## src/rtl/rob_retire_ctl.sv

```systemverilog
// rob_retire_ctl
//   In-order retirement controller for the reorder buffer.
//
//   Each cycle the controller examines the EXT_COUNT-entry head window. It
//   decides how many leading entries retire and drives the ROB consume
//   interface and the architectural register-file write lanes.
//
//   A committed store has to be alone at the head of the window. It is then
//   serialised through a request/acknowledge handshake with the store buffer.
//
//   A halt request stops retirement at the next safe point. When a store
//   handshake is in flight, that safe point is the end of the handshake.
//
// Ports
//   clock, reset_n        rising-edge clock, synchronous active-low reset
//   slot_*                head window contents; slot 0 is the oldest entry
//   head_idx              ROB index of slot 0, captured for store commits
//   consume/consume_count retire request to the ROB (count is entries - 1)
//   rf_wr_en/addr/data    one architectural RF write lane per window slot
//   st_commit_req/idx     registered store commit request to the store buffer
//   st_commit_ack         store buffer accepted the commit
//   halt_req/halted       drain request and registered halted status
//   retired_count         running count of non-killed retired instructions
module rob_retire_ctl #(
  parameter int EXT_COUNT    = 4,
  parameter int DEPTH        = 16,
  parameter int DEPTHLOG2    = $clog2(DEPTH),
  parameter int EXTCOUNTLOG2 = $clog2(EXT_COUNT),
  parameter int DATA_W       = 32
) (
  input  logic                    clock,
  input  logic                    reset_n,
  input  logic [EXT_COUNT-1:0]    slot_valid,
  input  logic [EXT_COUNT-1:0]    slot_kill,
  input  logic [EXT_COUNT-1:0]    slot_is_store,
  input  logic [4:0]              slot_dest_reg   [EXT_COUNT],
  input  logic [EXT_COUNT-1:0]    slot_dest_valid,
  input  logic [DATA_W-1:0]       slot_result     [EXT_COUNT],
  input  logic [DEPTHLOG2-1:0]    head_idx,
  output logic                    consume,
  output logic [EXTCOUNTLOG2-1:0] consume_count,
  output logic [EXT_COUNT-1:0]    rf_wr_en,
  output logic [4:0]              rf_wr_addr      [EXT_COUNT],
  output logic [DATA_W-1:0]       rf_wr_data      [EXT_COUNT],
  output logic                    st_commit_req,
  output logic [DEPTHLOG2-1:0]    st_commit_idx,
  input  logic                    st_commit_ack,
  input  logic                    halt_req,
  output logic                    halted,
  output logic [31:0]             retired_count
);

  // The window length must be able to represent EXT_COUNT itself.
  localparam int NW = EXTCOUNTLOG2 + 1;

  typedef enum logic [1:0] {
    S_RUN     = 2'd0,
    S_ST_WAIT = 2'd1,
    S_HALT    = 2'd2
  } state_t;

  state_t                 state_q, state_d;
  logic                   st_commit_req_q, st_commit_req_d;
  logic [DEPTHLOG2-1:0]   st_commit_idx_q, st_commit_idx_d;
  logic                   halted_q, halted_d;
  logic [31:0]            retired_count_q, retired_count_d;

  logic [NW-1:0]          win_len;
  logic                   head_store;
  logic [NW-1:0]          ret_len;
  logic                   ack_retire;
  logic [EXT_COUNT-1:0]   lane_retired;
  logic [EXT_COUNT-1:0]   lane_live;
  logic [EXT_COUNT-1:0]   lane_wr_raw;
  logic [NW-1:0]          live_cnt;

  // Number of set bits in a lane mask.
  function automatic logic [NW-1:0] popcount(input logic [EXT_COUNT-1:0] m);
    logic [NW-1:0] c;
    c = '0;
    for (int i = 0; i < EXT_COUNT; i++) begin
      c = c + NW'(m[i]);
    end
    return c;
  endfunction

  // Retire length is entries minus one; the value is don't-care at length 0.
  function automatic logic [EXTCOUNTLOG2-1:0] len_to_count(input logic [NW-1:0] len);
    logic [NW-1:0] m1;
    m1 = len - NW'(1);
    return m1[EXTCOUNTLOG2-1:0];
  endfunction

  // Window scan: retire contiguous valid slots. A live store may only retire
  // from slot 0, so the scan stops in front of a live store at any later
  // slot. A killed store retires like any other killed slot.
  always_comb begin
    logic stop;
    win_len    = '0;
    stop       = 1'b0;
    head_store = slot_valid[0] & ~slot_kill[0] & slot_is_store[0];
    for (int i = 0; i < EXT_COUNT; i++) begin
      if (!stop) begin
        if (!slot_valid[i]) begin
          stop = 1'b1;
        end else if ((i > 0) && slot_is_store[i] && !slot_kill[i]) begin
          stop = 1'b1;
        end else begin
          win_len = win_len + NW'(1);
        end
      end
    end
  end

  // Next-state logic: window retirement, store handshake and halt control.
  always_comb begin
    state_d         = state_q;
    st_commit_req_d = st_commit_req_q;
    st_commit_idx_d = st_commit_idx_q;
    ret_len         = '0;
    ack_retire      = 1'b0;
    unique case (state_q)
      S_RUN: begin
        if (halt_req) begin
          state_d = S_HALT;
        end else if (head_store) begin
          // The request is registered, so it is seen one cycle after the
          // store reaches slot 0.
          state_d         = S_ST_WAIT;
          st_commit_req_d = 1'b1;
          st_commit_idx_d = head_idx;
        end else begin
          ret_len = win_len;
        end
      end
      S_ST_WAIT: begin
        // An ack counts only while the request is actually up. A pending
        // halt waits until the handshake has finished.
        if (st_commit_req_q && st_commit_ack) begin
          ack_retire      = slot_valid[0];
          st_commit_req_d = 1'b0;
          state_d         = halt_req ? S_HALT : S_RUN;
        end
      end
      S_HALT: begin
        if (!halt_req) begin
          state_d = S_RUN;
        end
      end
      default: begin
        state_d = S_RUN;
      end
    endcase
    halted_d = (state_d == S_HALT);
  end

  // Lane masks and register-file write enables. When several retiring lanes
  // target the same register, only the youngest of them writes it.
  always_comb begin
    lane_retired = '0;
    lane_live    = '0;
    lane_wr_raw  = '0;
    rf_wr_en     = '0;
    for (int i = 0; i < EXT_COUNT; i++) begin
      lane_retired[i] = (NW'(i) < ret_len);
      lane_live[i]    = lane_retired[i] & ~slot_kill[i];
      lane_wr_raw[i]  = lane_live[i] & slot_dest_valid[i] & (slot_dest_reg[i] != 5'd0);
    end
    for (int i = 0; i < EXT_COUNT; i++) begin
      logic shadowed;
      shadowed = 1'b0;
      for (int j = i + 1; j < EXT_COUNT; j++) begin
        if (lane_wr_raw[j] && (slot_dest_reg[j] == slot_dest_reg[i])) begin
          shadowed = 1'b1;
        end
      end
      rf_wr_en[i] = reset_n & lane_wr_raw[i] & ~shadowed;
    end
    for (int i = 0; i < EXT_COUNT; i++) begin
      rf_wr_addr[i] = slot_dest_reg[i];
      rf_wr_data[i] = slot_result[i];
    end
  end

  // A committed store retires alone, with a count field of 0.
  always_comb begin
    consume         = reset_n & ((ret_len != '0) | ack_retire);
    consume_count   = ack_retire ? '0 : len_to_count(ret_len);
    live_cnt        = popcount(lane_live) + NW'(ack_retire);
    retired_count_d = retired_count_q + 32'(live_cnt);
  end

  // ---- state registers ----
  always_ff @(posedge clock) begin
    if (!reset_n) begin
      state_q         <= S_RUN;
      st_commit_req_q <= 1'b0;
      st_commit_idx_q <= '0;
      halted_q        <= 1'b0;
      retired_count_q <= '0;
    end else begin
      state_q         <= state_d;
      st_commit_req_q <= st_commit_req_d;
      st_commit_idx_q <= st_commit_idx_d;
      halted_q        <= halted_d;
      retired_count_q <= retired_count_d;
    end
  end

  assign st_commit_req = st_commit_req_q;
  assign st_commit_idx = st_commit_idx_q;
  assign halted        = halted_q;
  assign retired_count = retired_count_q;

endmodule

```

## config.mk

```make
export PLATFORM = ihp-sg13g2
export DESIGN_NAME = rob_retire_ctl
export DESIGN_NICKNAME = d
export VERILOG_FILES = /design/src/rtl/rob_retire_ctl.sv
export SDC_FILE = /design/constraint.sdc
export NUM_CORES = 1
export LEC_CHECK = 0
export ABC_AREA = 1
export BUFFER_PORTS_ARGS = -buffer_cell sg13g2_buf_1
export CORE_MARGIN = 20
export CORE_UTILIZATION = 42
export CTS_CLUSTER_SIZE = 6
export DETAILED_ROUTE_END_ITERATION = 7
export PLACE_DENSITY = 0.94
export SETUP_SLACK_MARGIN = 0.05
export SKIP_CTS_REPAIR_TIMING = 1
export SYNTH_ARGS = -nofsm -noshare
export SYNTH_HDL_FRONTEND = slang
export SYNTH_SLANG_ARGS = --single-unit
```

## constraint.sdc

```tcl
create_clock -name clock -period 6.3 [get_ports clock]
set_input_delay 0.63 -clock clock [delete_from_list [all_inputs] [get_ports clock]]
set_output_delay 0.63 -clock clock [all_outputs]
set_load 0.02 [all_outputs]
```

## ihp-sg13g2_excerpts/config.mk

```make
# From ihp-sg13g2/config.mk (excerpt)
# A value set with ?= is a default, which the design's own settings replace.
export DONT_USE_CELLS += \
sg13g2_lgcp_1 \
sg13g2_sighold \
sg13g2_slgcp_1 \
sg13g2_dfrbp_2
export IO_PLACER_V ?= Metal2
export IO_PLACER_H ?= Metal3
export MIN_ROUTING_LAYER    ?= Metal2
export MAX_ROUTING_LAYER    ?= Metal5
```

## ihp-sg13g2_excerpts/tech.lef

```lef
# From ihp-sg13g2/lef/sg13g2_tech.lef (excerpt)
LAYER Metal1
  TYPE ROUTING ;
  DIRECTION HORIZONTAL ;
  PITCH 0.42 ;
  WIDTH 0.16 ;
END Metal1
LAYER Metal2
  TYPE ROUTING ;
  DIRECTION VERTICAL ;
  PITCH 0.48 ;
  WIDTH 0.20 ;
END Metal2
LAYER Metal3
  TYPE ROUTING ;
  DIRECTION HORIZONTAL ;
  PITCH 0.42 ;
  WIDTH 0.20 ;
END Metal3
LAYER Metal4
  TYPE ROUTING ;
  DIRECTION VERTICAL ;
  PITCH 0.48 ;
  WIDTH 0.20 ;
END Metal4
LAYER Metal5
  TYPE ROUTING ;
  DIRECTION HORIZONTAL ;
  PITCH 0.42 ;
  WIDTH 0.20 ;
END Metal5
# From ihp-sg13g2/lef/sg13g2_stdcell.lef (excerpt)
SITE CoreSite
  CLASS CORE ;
  SIZE 0.48 BY 3.78 ;
END CoreSite
```

## ihp-sg13g2_excerpts/setRC.tcl

```tcl
# From ihp-sg13g2/setRC.tcl (excerpt)
# kohm/um and pF/um, for estimates until the routed wires are extracted.
set_layer_rc -layer Metal2 -resistance 2.53519E-03 -capacitance 1.69121E-04
set_layer_rc -layer Metal3 -resistance 1.54329E-03 -capacitance 1.82832E-04
set_layer_rc -layer Metal4 -resistance 6.31424E-04 -capacitance 1.66454E-04
set_layer_rc -layer Metal5 -resistance 6.84051E-04 -capacitance 8.57431E-05
set_wire_rc -signal -resistance 2.07259E-03 -capacitance 1.73072E-04
set_wire_rc -clock -resistance 2.48603E-03 -capacitance 1.44812E-04
```

## ihp-sg13g2_excerpts/cells.lib

```liberty
/* Parts of the Liberty data used for synthesis and timing (excerpt, values as in the source). It
   holds, for a selection of cell families, the type with the most instances after synthesis of run
   1. It also covers part of the worst setup path after synthesis of run 1. Delay tables are given
   for some arcs of that path, cut to the rows and columns near its slews and loads. Further tables
   are examples, with their first few index points only. Other cells, attributes and tables are
   omitted. */
/* ihp-sg13g2/lib/sg13g2_stdcell_typ_1p20V_25C.lib */
library (sg13g2_stdcell_typ_1p20V_25C) {
  delay_model : table_lookup;
  capacitive_load_unit (1,pf);
  leakage_power_unit : "1pW";
  time_unit : "1ns";
  voltage_unit : "1V";
  input_threshold_pct_fall : 50;
  input_threshold_pct_rise : 50;
  nom_temperature : 25;
  nom_voltage : 1.2;
  output_threshold_pct_fall : 50;
  output_threshold_pct_rise : 50;
  slew_lower_threshold_pct_fall : 20;
  slew_lower_threshold_pct_rise : 20;
  slew_upper_threshold_pct_fall : 80;
  slew_upper_threshold_pct_rise : 80;
  operating_conditions (sg13g2_stdcell_typ_1p20V_25C) {
    process : 1;
    temperature : 25;
    voltage : 1.2;
  }
  lu_table_template (TIMING_DELAY_7x7ds1) {
    variable_1 : input_net_transition;
    variable_2 : total_output_net_capacitance;
  }
  power_lut_template (passive_POWER_7x1ds1) {
    variable_1 : input_transition_time;
  }
  cell (sg13g2_buf_1) {
    area : 7.2576;
    cell_leakage_power : 110.317;
    pin (X) {
      direction : "output";
      function : "A";
    }
    pin (A) {
      direction : "input";
      capacitance : 0.00226339;
      rise_capacitance : 0.00229273;
      fall_capacitance : 0.00223405;
    }
  }
  cell (sg13g2_dfrbpq_1) {
    area : 48.9888;
    cell_leakage_power : 510.516;
    pin (Q) {
      direction : "output";
      function : "IQ";
    }
    pin (CLK) {
      direction : "input";
      capacitance : 0.00276968;
      rise_capacitance : 0.00296935;
      fall_capacitance : 0.00253673;
      internal_power () {
        rise_power (passive_POWER_7x1ds1) {
          index_1 ("0.0186, 0.0966");
          values ( \
            "0.0110468, 0.0106605" \
          );
        }
      }
    }
    pin (D) {
      direction : "input";
      capacitance : 0.00141962;
      rise_capacitance : 0.00140953;
      fall_capacitance : 0.00142972;
    }
    pin (RESET_B) {
      direction : "input";
      capacitance : 0.00508666;
      rise_capacitance : 0.00509659;
      fall_capacitance : 0.00507838;
    }
    ff (IQ,IQN) {
      clear : "RESET_B'";
      clocked_on : "CLK";
      next_state : "D";
    }
  }
  cell (sg13g2_inv_1) {
    area : 5.4432;
    cell_leakage_power : 63.0032;
    pin (Y) {
      direction : "output";
      function : "!(A)";
    }
    pin (A) {
      direction : "input";
      capacitance : 0.00286745;
      rise_capacitance : 0.0029192;
      fall_capacitance : 0.00281571;
    }
  }
  cell (sg13g2_nand2_1) {
    area : 7.2576;
    cell_leakage_power : 81.2456;
    pin (Y) {
      direction : "output";
      function : "!(A*B)";
      timing () {
        related_pin : "B";
        timing_sense : negative_unate;
        timing_type : combinational;
        cell_fall (TIMING_DELAY_7x7ds1) {
          index_1 ("0.0186, 0.0966, 0.174");
          index_2 ("0.001, 0.0234");
          values ( \
            "0.0350609, 0.128175", \
            "0.0596944, 0.16506", \
            "0.0739712, 0.196359" \
          );
        }
      }
    }
    pin (A) {
      direction : "input";
      capacitance : 0.00288593;
      rise_capacitance : 0.00292764;
      fall_capacitance : 0.00284422;
    }
    pin (B) {
      direction : "input";
      capacitance : 0.00297812;
      rise_capacitance : 0.00309603;
      fall_capacitance : 0.0028602;
    }
  }
  cell (sg13g2_nand2_2) {
    area : 10.8864;
    pin (Y) {
      direction : "output";
      function : "!(A*B)";
      timing () {
        related_pin : "A";
        timing_sense : negative_unate;
        timing_type : combinational;
        cell_rise (TIMING_DELAY_7x7ds1) {
          index_1 ("0.0186, 0.0966");
          index_2 ("0.001, 0.0468");
          values ( \
            "0.0204448, 0.0866931", \
            "0.0389719, 0.129352" \
          );
        }
      }
    }
    pin (A) {
      direction : "input";
      capacitance : 0.00559162;
      rise_capacitance : 0.00568422;
      fall_capacitance : 0.00549903;
    }
    pin (B) {
      direction : "input";
      capacitance : 0.00571313;
      rise_capacitance : 0.00595231;
      fall_capacitance : 0.00547395;
    }
  }
  cell (sg13g2_nand4_1) {
    area : 10.8864;
    pin (Y) {
      direction : "output";
      function : "!(A*B*C*D)";
      timing () {
        related_pin : "A";
        timing_sense : negative_unate;
        timing_type : combinational;
        cell_fall (TIMING_DELAY_7x7ds1) {
          index_1 ("0.0186, 0.0966, 0.174, 0.3294");
          index_2 ("0.001, 0.0234");
          values ( \
            "0.0571422, 0.23621", \
            "0.0832838, 0.269501", \
            "0.101703, 0.302745", \
            "0.128065, 0.362824" \
          );
        }
      }
    }
    pin (A) {
      direction : "input";
      capacitance : 0.00287103;
      rise_capacitance : 0.00290247;
      fall_capacitance : 0.00283958;
    }
    pin (B) {
      direction : "input";
      capacitance : 0.00301034;
      rise_capacitance : 0.00310698;
      fall_capacitance : 0.00291369;
    }
    pin (C) {
      direction : "input";
      capacitance : 0.00302907;
      rise_capacitance : 0.00313842;
      fall_capacitance : 0.00291972;
    }
    pin (D) {
      direction : "input";
      capacitance : 0.00299934;
      rise_capacitance : 0.00312127;
      fall_capacitance : 0.00287742;
    }
  }
  cell (sg13g2_nor2_1) {
    area : 7.2576;
    cell_leakage_power : 82.9235;
    pin (Y) {
      direction : "output";
      function : "!(A+B)";
    }
    pin (A) {
      direction : "input";
      capacitance : 0.00304068;
      rise_capacitance : 0.00301218;
      fall_capacitance : 0.00306918;
    }
    pin (B) {
      direction : "input";
      capacitance : 0.00291906;
      rise_capacitance : 0.00299277;
      fall_capacitance : 0.00284534;
    }
  }
  cell (sg13g2_nor3_2) {
    area : 16.3296;
    pin (Y) {
      direction : "output";
      function : "!(A+B+C)";
      timing () {
        related_pin : "C";
        timing_sense : negative_unate;
        timing_type : combinational;
        cell_rise (TIMING_DELAY_7x7ds1) {
          index_1 ("0.0966, 0.174");
          index_2 ("0.001, 0.0468");
          values ( \
            "0.0695274, 0.282839", \
            "0.0837911, 0.313448" \
          );
        }
      }
    }
    pin (A) {
      direction : "input";
      capacitance : 0.00575969;
      rise_capacitance : 0.00569391;
      fall_capacitance : 0.00582547;
    }
    pin (B) {
      direction : "input";
      capacitance : 0.0057518;
      rise_capacitance : 0.00575015;
      fall_capacitance : 0.00575344;
    }
    pin (C) {
      direction : "input";
      capacitance : 0.00557185;
      rise_capacitance : 0.00574315;
      fall_capacitance : 0.00540054;
    }
  }
  cell (sg13g2_xnor2_1) {
    area : 14.5152;
    pin (Y) {
      direction : "output";
      function : "!(A^B)";
      timing () {
        related_pin : "A";
        timing_sense : non_unate;
        timing_type : combinational;
        cell_rise (TIMING_DELAY_7x7ds1) {
          index_1 ("0.0186, 0.0966, 0.174");
          index_2 ("0.001, 0.0234, 0.039");
          values ( \
            "0.0543961, 0.186415, 0.276347", \
            "0.0819378, 0.218583, 0.308879", \
            "0.0990472, 0.246367, 0.337443" \
          );
        }
      }
      timing () {
        related_pin : "B";
        timing_sense : non_unate;
        timing_type : combinational;
        cell_rise (TIMING_DELAY_7x7ds1) {
          index_1 ("0.0186, 0.0966");
          index_2 ("0.001, 0.0234");
          values ( \
            "0.04714, 0.18021", \
            "0.0754391, 0.216223" \
          );
        }
      }
    }
    pin (A) {
      direction : "input";
      capacitance : 0.00562179;
      rise_capacitance : 0.00565498;
      fall_capacitance : 0.0055886;
    }
    pin (B) {
      direction : "input";
      capacitance : 0.00508831;
      rise_capacitance : 0.00510961;
      fall_capacitance : 0.00506701;
    }
  }
}
```

[Yosys cells after proc, flatten, opt, wreduce, memory -nomap -nowiden]
Index checks and enable logic that the tools add are counted.
Storage, ports and cells
  bits in registers: 40
  input bits: 172
  output and inout port bits: 193
  word-level logic and storage cells: 122
Operators by class
  add/sub/neg operators: 9
  magnitude comparators: 4
  equal/unequal tests: 12
  multiplexer cells: 39
  bitwise operators: 31
  reductions and logical operators: 22
Operators with widths (count)
  adder 32 x 3 -> 32 bit: 1
  equality test 5 bit: 6
  2-to-1 mux 3 bit: 10
  bitwise AND 1 bit: 22
  nonzero test 5 bit: 4
  2-to-1 mux 1 bit: 19
  2-to-1 mux 2 bit: 8
  logical AND 1 bit: 10
  inverter 1 bit: 8
  adder 3 x 1 -> 3 bit: 2
  adder 3 x 1 -> 3 bit, second input constant: 2
  < comparator 1 x 3 -> 1 bit, first input constant: 2
  < comparator 2 x 3 -> 1 bit, first input constant: 2
  inequality test 2 bit, second input constant: 3
  one-hot mux 2 bit (3 select lines): 1
  equality test 2 bit, second input constant: 2
  AND reduction 4 bit: 1
  adder 2 x 1 -> 3 bit: 1
  zero test 1 bit: 3
  AND reduction 3 bit: 1
  nonzero test 3 bit: 1
  adder 1 x 1 -> 2 bit: 1
  adder 1 x 1 -> 2 bit, second input constant: 1
  equality test 2 x 1 -> 1 bit, second input constant: 1
  other kinds (5): 5

[Depth between registers and ports, before layout]
Gate-level depths: netlist of run 1.
  depth in word-level cells: 26
  gate-level depth with buffers: 29
  depth with buffers taken out: 29

[Worst setup path before layout of run 1]
No wires, ideal clock.
  path type: in2reg
  from: input st_commit_ack
  to: register retired_count_q[31] (netlist: retired_count[31])
  library setup time: 0.118 ns
  arrival: 3.143 ns
  required time: 6.182 ns
  path slack: 3.039 ns
  cell stages on the path: 24
  path buffers: 0
  path through: nand2_1 > nor2_2 > nand2_2 > xnor2_1 > nand2_2 > nand2_2 > xor2_1 > xnor2_1 > nand2_2 > nand2_2 > nand2_2 > nand2_2 > nand4_1 > nor3_2 > nand4_1 > nor3_2 > nand4_1 > nor3_2 > nand4_1 > nor3_2 > nand2_2 > nor2b_2 > nand3_1 > nor2b_1
Between the ends
  cells in the longest elaborated chain, start to end: 5
Ends and longest elaborated chain
  start: declaration: line 47  | input logic st_commit_ack,
  logical AND 1 bit: line 139  | if (st_commit_req_q && st_commit_ack) begin
  2-to-1 mux 1 bit: line 139
  2-to-1 mux 1 bit: line 122  | unique case (state_q)
  adder 3 x 1 -> 3 bit: line 189  | live_cnt = popcount(lane_live) + NW'(ack_retire);
  adder 32 x 3 -> 32 bit: line 190  | retired_count_d = retired_count_q + 32'(live_cnt);
  end signal: assignment: line 206  | retired_count_q <= retired_count_d;
  end: declaration: line 66  | logic [31:0] retired_count_q, retired_count_d;
Every way passes these cells.
A chain may end at the register's enable or synchronous reset.

[Worst setup path after layout of run 1]
  from: input slot_valid[0]
  to: register retired_count_q[31] (netlist: retired_count[31])
Between the ends
  cells in the longest elaborated chain, start to end: 23
  elaborated cells between the ends (all ways): 38
  those cells by class: add/sub (8); order compare (4); mux (20); bitwise (6)
Ends and longest elaborated chain
  start: declaration: line 33  | input logic [EXT_COUNT-1:0] slot_valid,
  2-to-1 mux 1 bit: line 104  | if (!slot_valid[i]) begin
  adder 1 x 1 -> 2 bit: line 109  | win_len = win_len + NW'(1);
  2-to-1 mux 2 bit: line 106  | end else if ((i > 0) && slot_is_store[i] && !slot_kill[i]) begin
  2-to-1 mux 2 bit: line 104
  2-to-1 mux 3 bit: line 103  | if (!stop) begin
  adder 3 x 1 -> 3 bit: line 109
  2-to-1 mux 3 bit: line 106
  2-to-1 mux 3 bit: line 104
  [... 7 more ...]
  2-to-1 mux 3 bit: line 122
  < comparator 1 x 3 -> 1 bit: line 165  | lane_retired[i] = (NW'(i) < ret_len);
  bitwise AND 1 bit: line 166  | lane_live[i] = lane_retired[i] & ~slot_kill[i];
  adder 1 x 1 -> 2 bit: line 82  | c = c + NW'(m[i]);
  adder 2 x 1 -> 3 bit: line 82
  adder 3 x 1 -> 3 bit: line 82
  adder 3 x 1 -> 3 bit (*): line 189
  adder 32 x 3 -> 32 bit (*): line 190
Every way passes the cells marked *; elsewhere a longest branch is shown, timed or not.

[Cells and area after synthesis of run 1, for the excerpt's cell types]
Cells by type
  buf_1: count 152, total area 1103.2 um^2
  nand2_1: count 43, total area 312.1 um^2
  inv_1: count 43, total area 234.1 um^2
  dfrbpq_1: count 39, total area 1910.6 um^2
  nor2_1: count 37, total area 268.5 um^2
  xnor2_1: count 16, total area 232.2 um^2
  nand2_2: count 13, total area 141.5 um^2
  nor3_2: count 7, total area 114.3 um^2
  nand4_1: count 6, total area 65.3 um^2
  other types (17): count 123, total area 1264.6 um^2
  total: count 479, total area 5646.4 um^2

[Worst setup path after synthesis of run 1, arc by arc]
No wires, ideal clock.
Launch
  path type: in2reg
  arrival at the input port: 0.6300 ns
Arcs
  nand2_1: pins B->Y, transitions rise->fall, slew at the input 0.0000 ns, output load 0.0118 pF, arc delay 0.0729 ns
  nor2_2: pins A->Y, transitions fall->rise, slew at the input 0.0917 ns, output load 0.0148 pF, arc delay 0.1065 ns
  nand2_2: pins A->Y, transitions rise->fall, slew at the input 0.0832 ns, output load 0.0140 pF, arc delay 0.0786 ns
  xnor2_1: pins B->Y, transitions fall->rise, slew at the input 0.0635 ns, output load 0.0086 pF, arc delay 0.1102 ns
  nand2_2: pins A->Y, transitions rise->fall, slew at the input 0.1097 ns, output load 0.0110 pF, arc delay 0.0780 ns
  nand2_2: pins A->Y, transitions fall->rise, slew at the input 0.0597 ns, output load 0.0111 pF, arc delay 0.0477 ns
  xor2_1: pins B->X, transitions rise->rise, slew at the input 0.0507 ns, output load 0.0088 pF, arc delay 0.1328 ns
  xnor2_1: pins A->Y, transitions rise->rise, slew at the input 0.1081 ns, output load 0.0092 pF, arc delay 0.1352 ns
  nand2_2: pins A->Y, transitions rise->fall, slew at the input 0.1135 ns, output load 0.0077 pF, arc delay 0.0698 ns
  nand2_2: pins A->Y, transitions fall->rise, slew at the input 0.0516 ns, output load 0.0092 pF, arc delay 0.0420 ns
  nand2_2: pins A->Y, transitions rise->fall, slew at the input 0.0387 ns, output load 0.0077 pF, arc delay 0.0487 ns
  nand2_2: pins A->Y, transitions fall->rise, slew at the input 0.0436 ns, output load 0.0088 pF, arc delay 0.0390 ns
  nand4_1: pins A->Y, transitions rise->fall, slew at the input 0.0462 ns, output load 0.0111 pF, arc delay 0.1480 ns
  nor3_2: pins C->Y, transitions fall->rise, slew at the input 0.1636 ns, output load 0.0118 pF, arc delay 0.1357 ns
  nand4_1: pins A->Y, transitions rise->fall, slew at the input 0.1286 ns, output load 0.0111 pF, arc delay 0.1773 ns
  nor3_2: pins C->Y, transitions fall->rise, slew at the input 0.1669 ns, output load 0.0118 pF, arc delay 0.1365 ns
  nand4_1: pins A->Y, transitions rise->fall, slew at the input 0.1290 ns, output load 0.0111 pF, arc delay 0.1774 ns
  nor3_2: pins C->Y, transitions fall->rise, slew at the input 0.1670 ns, output load 0.0118 pF, arc delay 0.1365 ns
  nand4_1: pins A->Y, transitions rise->fall, slew at the input 0.1290 ns, output load 0.0111 pF, arc delay 0.1774 ns
  nor3_2: pins C->Y, transitions fall->rise, slew at the input 0.1670 ns, output load 0.0146 pF, arc delay 0.1502 ns
  nand2_2: pins A->Y, transitions rise->fall, slew at the input 0.1446 ns, output load 0.0083 pF, arc delay 0.0778 ns
  nor2b_2: pins A->Y, transitions fall->rise, slew at the input 0.0580 ns, output load 0.0151 pF, arc delay 0.0855 ns
  nand3_1: pins A->Y, transitions rise->fall, slew at the input 0.0853 ns, output load 0.0022 pF, arc delay 0.0738 ns
  nor2b_1: pins B_N->Y, transitions fall->fall, slew at the input 0.0555 ns, output load 0.0014 pF, arc delay 0.0758 ns
At the end point
  arrival: 3.1431 ns
  required time: 6.1822 ns
  path slack: 3.0391 ns

==> qor.yml, run 1 <==
worst_setup_path:
  max_stage_delay_ns: 0.24
  crit_chain: "buf_1 -> nand3_1 -> nor3_2 -> nand2_2 -> nand2_2 -> xor2_1 -> xnor2_1 -> nand2_2 -> nand2_2 -> nand2_2 -> nand2_2 -> nand4_1 -> nor3_2 -> nand4_1 -> nor3_2 -> nand4_1 -> nor3_2 -> nand4_1 -> nor3_2 -> nand2_2 -> nor2b_2 -> nand3_1 -> nor2b_1"
  start_kind: "input pin"
  worst_path_most_repeated_cell: "nand2_2"
  path_max_fanout: 8
  worstSetupPathType: "input pin to register"
  cp_num_buf_inv: 1
  end_kind: "register"
  cp_slowest_cell: "nand4_1"
  crit_arrival_ns: 3.76
  worstPathRequired_ns: 6.41
  cp_top_family: "simple AND/OR/NAND/NOR gates"
timing:
  fin_tns_setup_ns: 0
  hold_slack_ns: 0.292
  drv_fanout: 0
  fmax_ghz: 0.274
  period_share: 0.579
  fin_crit_ns: 3.65
  slew_headroom: 0.909
  rsz0062_at_grt: "false"
  fin_ws_ns: 2.65
  drv_slew: 0
  skew_ns: 0.00448
  final_hold_viol_count: 0
  max_slew.worst_pin.slew_ns: 0.229
  setup_viol: 0
placed_design:
  hpwlAfterDp_um: 11000
  preCtsSetupSlack_ns: 2.47
  place_congestion: 0.521
  place.port_buffers: 108
  dpl-instance-area_sq_mm: 0.00565
global_routing:
  grt_overflow: 0
  grt_max_degree: 9
  grt_pass1_wl_um: 19900
  antenna_found_initial: 0
  grt.total_usage: 0.0730
  grt_pass1_vias: 2814
floorplanning:
  core.rowCount: 29
  tapCellCount: 0
  die_area_sq_mm: 0.0243
  die_height_um: 156
  core_area_sq_mm: 0.0127
  pin_count: 365
  initial_core_util: 0.445
  die_w_um: 156
detailed_routing:
  drt_wl_total_um: 13000
  first_iter_violations: 104
  viasPerCell: 5.72
  num_vias: 2796
  ant_nets: 0
  drc_errors: 0
  drtPass1Iterations: 4
  wire_per_inst_um: 26.6
synthesis:
  yosys_warnings: 1
  synth_most_common_cell: "buf_1"
  postSynthCellCount: 479
  yosysTopAreaCellShare: 0.338
  synth_area_leaders: "dfrbpq_1 34%, buf_1 20%, nand2_1 5.5%, nor3_1 4.8%, nor2_1 4.8%"
  netlist_top_cells_count: "152 x buf_1, 43 x inv_1, 43 x nand2_1"
  avgSynthCellArea_sq_um: 11.8
  synth_seq_cells: 39
  yosysTopAreaCell: "dfrbpq_1"
  ys_seq_area_frac: 0.338
  ys_types: 26
  ys.flop_type: "dfrbpq_1"
  syn_area_sq_mm: 0.00565
clocking:
  clock_latency_ns: 0.22
  max-clock-path-buffers: 2
  clk_pin_slew_ns: 0.04
  cts-root-buf: "buf_4"
  cts_tree: "built"
  cts.sinks: 39
  cts_max_level: 3
  cts_buffers: 9
power:
  p_leak_nw: 443
  power.density_mw_per_mm2: 86.5
  p_sw_mw: 0.0913
  p_sw_frac: 0.182
  pwr-share-clk: 0.216
  p_seq_frac: 0.675
  ir_worst_vdd_mv: 0.786
  internal_power_mw: 0.409
  power_frac_comb: 0.109
finish:
  n_fill_cell: 816
  area_delta_synth_final_pct: 2.41
  drive_above_1_share: 0.0757
  diodes: 0
  final_nets: 662
  fin_area_sq_mm: 0.00578
hold_path:
  hold_path_class: "register to register"
flow_run:
  max-cap-violations: 0
run_status:
  outcome: "completed"
path summary, 6_finish.rpt:
kind / from / to / slack, ns / depth (start not counted)
worst min-delay path: st_commit_idx[0] / st_commit_idx[0] / 0.29 / 2
worst min register to register: st_commit_idx[0] / st_commit_idx[0] / 0.29 / 2
worst max register to register: state_q[1] / retired_count[31] / 2.95 / 25
worst max-delay path: slot_valid[0] / retired_count[31] / 2.65 / 23
flip-flops by register name (all words and copies together), names as in the netlist:
register / cells
state_q: 2
retired_count: 32
st_commit_req: 1
st_commit_idx: 4
cells by family after synthesis:
group                  share of synthesized area
AO/OA/AOI/OAI                             0.0389
flip-flops                                 0.338
XOR/XNOR                                  0.0848
AND/OR/NAND/NOR                            0.297
buffers and inverters                      0.239
other                                    0.00129
per-stage QoR:
step / power (mW) / std cells / utilization
CTS: 0.504 / 489 / 0.456
global route: 0.519 / 489 / 0.456
detailed placement: 0.396 / 479 / 0.445
floorplan: 0.416 / 517 / -
finish: 0.500 / 489 / 0.456
global placement: 0.394 / 479 / 0.445
area by class of cell:
cell class | count | area (sq um) | share of cell area
timing repair buffer | 114 | 827 | 0.143
clock inverter | 1 | 5.44 | 0.000941
inverter | 45 | 249 | 0.0430
clock buffer | 9 | 131 | 0.0226
multi-input combinational | 242 | 2380 | 0.411
sequential | 39 | 1910 | 0.330
tie | 39 | 283 | 0.0489
power groups by stage:
stage / Clock, mW / Sequential, mW / Combinational (mW)
after floorplan: 0 / 0.343 / 0.0732
after global placement: 0 / 0.342 / 0.0518
after detailed placement: 0 / 0.342 / 0.0540
after CTS: 0.112 / 0.338 / 0.0542
after global routing: 0.121 / 0.337 / 0.0611
final: 0.108 / 0.338 / 0.0545
per-layer routing:
layer   share of wire  wire length [um]  global-route usage
Metal3           0.44              5710               0.115
Metal2           0.53              6880               0.179
Metal4          0.031               400             0.00722
Metal5              0                 0                   0
placed cells by master, fill, tap and decap left out, types with 9 or more instances in the layout:
master / synthesis / routed
o21ai_1: 10 / 10
buf_4: 0 / 9
tiehi: 1 / 39
buf_1: 152 / 114
dfrbpq_1: 39 / 39
nor4_1: 11 / 11
nand2_2: 13 / 13
nor3_1: 30 / 30
nor2_1: 37 / 37
xor2_1: 17 / 17
nor2b_1: 12 / 12
a21oi_1: 13 / 13
nand2_1: 43 / 43
xnor2_1: 16 / 16
inv_1: 43 / 44
nand3_1: 9 / 9
worst min-delay path: cells and delay by family, from the launching register on:
family | cells | cell delay, ns
flip-flops | 1 | 0.18
AO/OA/AOI/OAI | 1 | 0.05
buffers and inverters | 1 | 0.03
No activity file was read; power rests on OpenSTA's default activity.
==> inputs of run 2 (changes only) <==
CORE_UTILIZATION = 39   (was 42)
PLACE_DENSITY = 0.89   (was 0.94)
clock period = 3.5 ns   (was 6.3 ns; I/O delays follow)
==> qor.yml, run 2 (synthesis gave the netlist of run 1 again) <==
run_status:
  outcome: "completed"
timing:
  setup_viol: 0
  slew_headroom: 0.913
  fin_ws_ns: 0.0198
  fmax_ghz: 0.287
  skew_ns: 0.00677
  period_share: 0.994
  drv_fanout: 0
  max_slew.worst_pin.slew_ns: 0.219
  hold_slack_ns: 0.292
  drv_slew: 0
  final_hold_viol_count: 0
  fin_crit_ns: 3.48
  rsz0062_at_grt: "true"
clocking:
  clock_latency_ns: 0.23
  cts.sinks: 39
  cts_buffers: 9
  cts_tree: "built"
  cts-root-buf: "buf_4"
  clk_pin_slew_ns: 0.04
  cts_max_level: 3
  max-clock-path-buffers: 2
detailed_routing:
  first_iter_violations: 217
  drc_errors: 0
  ant_nets: 0
  num_vias: 3125
  drt_wl_total_um: 14400
  viasPerCell: 5.73
  wire_per_inst_um: 26.5
  drtPass1Iterations: 4
worst_setup_path:
  max_stage_delay_ns: 0.20
  reg2reg_from: "state_q[1]"
  start_kind: "register"
  cp_slowest_cell: "dfrbpq_2"
  worstPathRequired_ns: 3.59
  rrSetupSlack_ns: 0.02
  end_kind: "register"
  worst_path_most_repeated_cell: "buf_1"
  r2r_end: "retired_count[8]"
  worstSetupPathType: "register to register"
  r2r_cells: 39
  crit_start: "state_q[1]"
  crit_arrival_ns: 3.57
  path_max_fanout: 4
  crit_end: "retired_count[8]"
global_routing:
  grt_pass1_wl_um: 20200
  grt_overflow: 0
  grt.total_usage: 0.0697
  grt_max_degree: 9
  grt_pass1_vias: 2939
  antenna_found_initial: 0
flow_run:
  max-cap-violations: 0
floorplanning:
  initial_core_util: 0.402
  tapCellCount: 0
  die_w_um: 160
  core.rowCount: 31
  core_area_sq_mm: 0.0141
  die_height_um: 160
  die_area_sq_mm: 0.0257
  pin_count: 365
power:
  ir_worst_vdd_mv: 2.23
  p_leak_nw: 500
  power.density_mw_per_mm2: 144
finish:
  mostFrequentLayoutCell: "buf_1"
  layout.cells.non_filler: 545
  multi_input_area_sq_mm: 0.00244
  seq_area_sq_mm: 0.00191
  final_cell_mix: "166 x buf_1, 42 x inv_1, 39 x tiehi, 38 x nand2_1, 37 x dfrbpq_1"
  area_delta_synth_final_pct: 11.1
  diodes: 0
  fin_area_sq_mm: 0.00627
  n_fill_cell: 917
  largest_reg_flops: 32
  drive_above_1_share: 0.106
  final_nets: 718
  fin_util: 0.446
placed_design:
  place.port_buffers: 108
  hpwlAfterDp_um: 11200
  place_congestion: 0.577
  preCtsSetupSlack_ns: -0.0881
  dpl-instance-area_sq_mm: 0.00565
  place_inst: 479
hold_path:
  hold_path_class: "register to register"
[run 2: how the worst min path moves through the flow]
stage	from	endpoint	slack, ns	cells after the start
2_1_floorplan	state_q[0]	state_q[0]	0.32	2
3_3_place_gp	st_commit_idx[1]	st_commit_idx[1]	0.27	2
3_5_place_dp	st_commit_idx[0]	st_commit_idx[0]	0.28	2
4_1_cts	halt_req	state_q[1]	0.29	2
5_1_grt	halt_req	state_q[1]	0.29	2
6_report	st_commit_idx[2]	st_commit_idx[2]	0.29	2
[run 2: layout make-up]
type | count | share of cell area
multi-input combinational | 242 | 0.389
sequential | 39 | 0.305
timing repair buffer | 170 | 0.199
tie | 39 | 0.0451
inverter | 45 | 0.0402
clock buffer | 9 | 0.0208
clock inverter | 1 | 0.000868
[run 2: metrics by stage]
stage / TNS (ns) / total power [mW]
global route: -1.26 / 0.940
CTS: 0 / 0.906
finish: 0 / 0.905
floorplan: 0 / 0.749
global placement: 0 / 0.709
detailed placement: -0.232 / 0.712
[run 2: worst max-delay path: cells and delay by family, from the launching register on]
family | cells | cell delay (ns)
compound gates | 1 | 0.08
xor+xnor | 2 | 0.27
simple gates | 14 | 1.20
buf+inv | 22 | 1.55
flops | 1 | 0.20
[run 2: layer usage]
metal | global-route usage | vias up | wire [um]
Metal1 | - | 1500 | -
Metal2 | 0.168 | 1456 | 7380
Metal3 | 0.112 | 167 | 6200
Metal4 | 0.00565 | 2 | 841
Metal5 | 0 | - | 17
[run 2: where the power goes]
part	internal [mW]	switching, mW	total [mW]
Combinational	0.0369	0.0657	0.103
Sequential	0.607	0.00204	0.609
Clock	0.0950	0.0985	0.194
Total	0.738	0.166	0.905
==> inputs of run 3 (changes only) <==
BUFFER_PORTS_ARGS = unset   (was -buffer_cell sg13g2_buf_1)
CORE_UTILIZATION = 50   (was 39)
DONT_BUFFER_PORTS = 1   (was unset)
PLACE_DENSITY = 0.74   (was 0.89)
clock period = 3.2 ns   (was 3.5 ns; I/O delays follow)
==> qor.yml, run 3 (synthesis gave the netlist of run 1 again) <==
detailed_routing:
  drtPass1Iterations: 4
  ant_nets: 0
  num_vias: 2492
  drc_errors: 0
  viasPerCell: 6.12
  drt_wl_total_um: 11400
  wire_per_inst_um: 28.0
  first_iter_violations: 124
power:
  p_sw_frac: 0.156
  ir_worst_vdd_mv: 1.81
  internal_power_mw: 0.794
  p_leak_nw: 366
  p_sw_mw: 0.147
  power_mw: 0.941
  p_seq_frac: 0.709
  power.density_mw_per_mm2: 179
  power_frac_comb: 0.065
  pwr-share-clk: 0.225
placed_design:
  hpwlAfterDp_um: 9170
  place_congestion: 0.581
  dpl-instance-area_sq_mm: 0.00489
  place.port_buffers: 0
global_routing:
  grtUsagemetal2: 0.161
  grt_pass1_vias: 2484
  grt_max_degree: 14
  busiest_layer: "Metal2"
  grt_use_metal3: 0.117
  grt_pass1_wl_um: 16800
  antenna_found_initial: 0
  grt_overflow: 0
  grt.total_usage: 0.0700
  grtUsagemetal4: 0.00819
finish:
  largest_reg_flops: 32
  diodes: 0
  mostFrequentLayoutCell: "inv_1"
  final_nets: 580
  area_delta_synth_final_pct: -7.10
  drive_above_1_share: 0.128
  fin_area_sq_mm: 0.00525
  final_cell_mix: "41 x inv_1, 39 x tiehi, 38 x nand2_1, 38 x dfrbpq_1, 36 x nor2_1"
clocking:
  cts.sinks: 39
  cts_tree: "built"
  cts_max_level: 3
  cts-root-buf: "buf_4"
  clock_latency_ns: 0.22
  max-clock-path-buffers: 2
  cts_buffers: 9
  clk_pin_slew_ns: 0.04
hold_path:
  hold_path_class: "input pin to register"
timing:
  final_hold_viol_count: 0
  fin_ws_ns: -0.0339
  period_share: 1.01
  slew_headroom: 0.808
  fmax_ghz: 0.309
  setup_viol: 3
  rsz0062_at_grt: "true"
  drv_slew: 0
  skew_ns: 0.00488
  fin_tns_setup_ns: -0.0831
  max_slew.worst_pin.slew_ns: 0.481
  fin_crit_ns: 3.23
  drv_fanout: 0
  hold_slack_ns: 0.176
worst_setup_path:
  path_max_fanout: 4
  start_kind: "register"
  crit_arrival_ns: 3.34
  worstPathRequired_ns: 3.31
  end_kind: "register"
  worstSetupPathType: "register to register"
flow_run:
  max-cap-violations: 0
floorplanning:
  die_area_sq_mm: 0.0214
  initial_core_util: 0.522
  pin_count: 365
  die_height_um: 146
  die_w_um: 146
  core_area_sq_mm: 0.0108
  core.rowCount: 27
  tapCellCount: 0
run_status:
  outcome: "finished with violations"
  violations: "negative setup slack"
run 3: cell types whose count changed in the layout (fill, tap and decap cells not counted), moves of 2 or more:
cell    change
nor2_1      +2
nor2_2      -2
buf_2       -3
buf_1     -134
run 3: cell type report:
class | count | area [sq um]
Clock buffer | 9 | 131
Clock inverter | 1 | 5.44
Fill cell | 649 | 5580
Inverter | 45 | 254
Multi-Input combinational cell | 242 | 2430
Sequential cell | 39 | 1910
Tie cell | 39 | 283
Timing Repair Buffer | 32 | 232
run 3: path summary, 6_finish.rpt:
path | startpoint | to | slack, ns | cells after the start
setup / recovery | state_q[1] | retired_count[30] | -0.03 | 23
hold reg to reg | st_commit_idx[2] | st_commit_idx[2] | 0.35 | 2
setup reg to reg | state_q[1] | retired_count[30] | -0.03 | 23
hold / removal | reset_n | retired_count[30] | 0.18 | 2
run 3: critical path, cell delays in order (launching register included):
cell	delay [ns]
dfrbpq_2	0.21
nor3_2	0.14
nand2_2	0.12
nor3_2	0.17
nand2_2	0.09
nand2_2	0.05
xor2_1	0.15
xnor2_1	0.16
nand2_2	0.09
nand2_2	0.05
nand2_2	0.05
nand2_2	0.05
nand4_1	0.15
nor3_2	0.14
nand4_1	0.20
nor3_2	0.14
nand4_1	0.22
nor3_2	0.18
nand4_1	0.23
nor3_2	0.18
nand4_1	0.18
buf_1	0.11
nand2_2	0.03
a21oi_2	0.02
run 3: power by group through the flow:
stage	sequential (mW)	clock, mW	combinational [mW]
floorplan	0.675	0	0.144
CTS	0.667	0.220	0.0582
global route	0.667	0.238	0.0697
detailed placement	0.675	0	0.0580
finish	0.668	0.212	0.0614
global placement	0.675	0	0.0555
run 3: routing by layer:
| metal | vias to the layer above | wire length (um) |
|---|---|---|
| Metal3 | 96 | 5160 |
| Metal2 | 1177 | 5930 |
| Metal1 | 1219 | - |
| Metal5 | - | 0 |
| Metal4 | 0 | 318 |
run 3: through the flow:
| stage | setup slack, ns | util | std cells |
|---|---|---|---|
| after floorplan | 0.249 | - | 517 |
| after global placement | 0.0702 | 0.452 | 375 |
| after detailed placement | -0.106 | 0.452 | 375 |
| after CTS | -0.0245 | 0.464 | 385 |
| after global routing | -0.411 | 0.484 | 407 |
| final | -0.0339 | 0.484 | 407 |
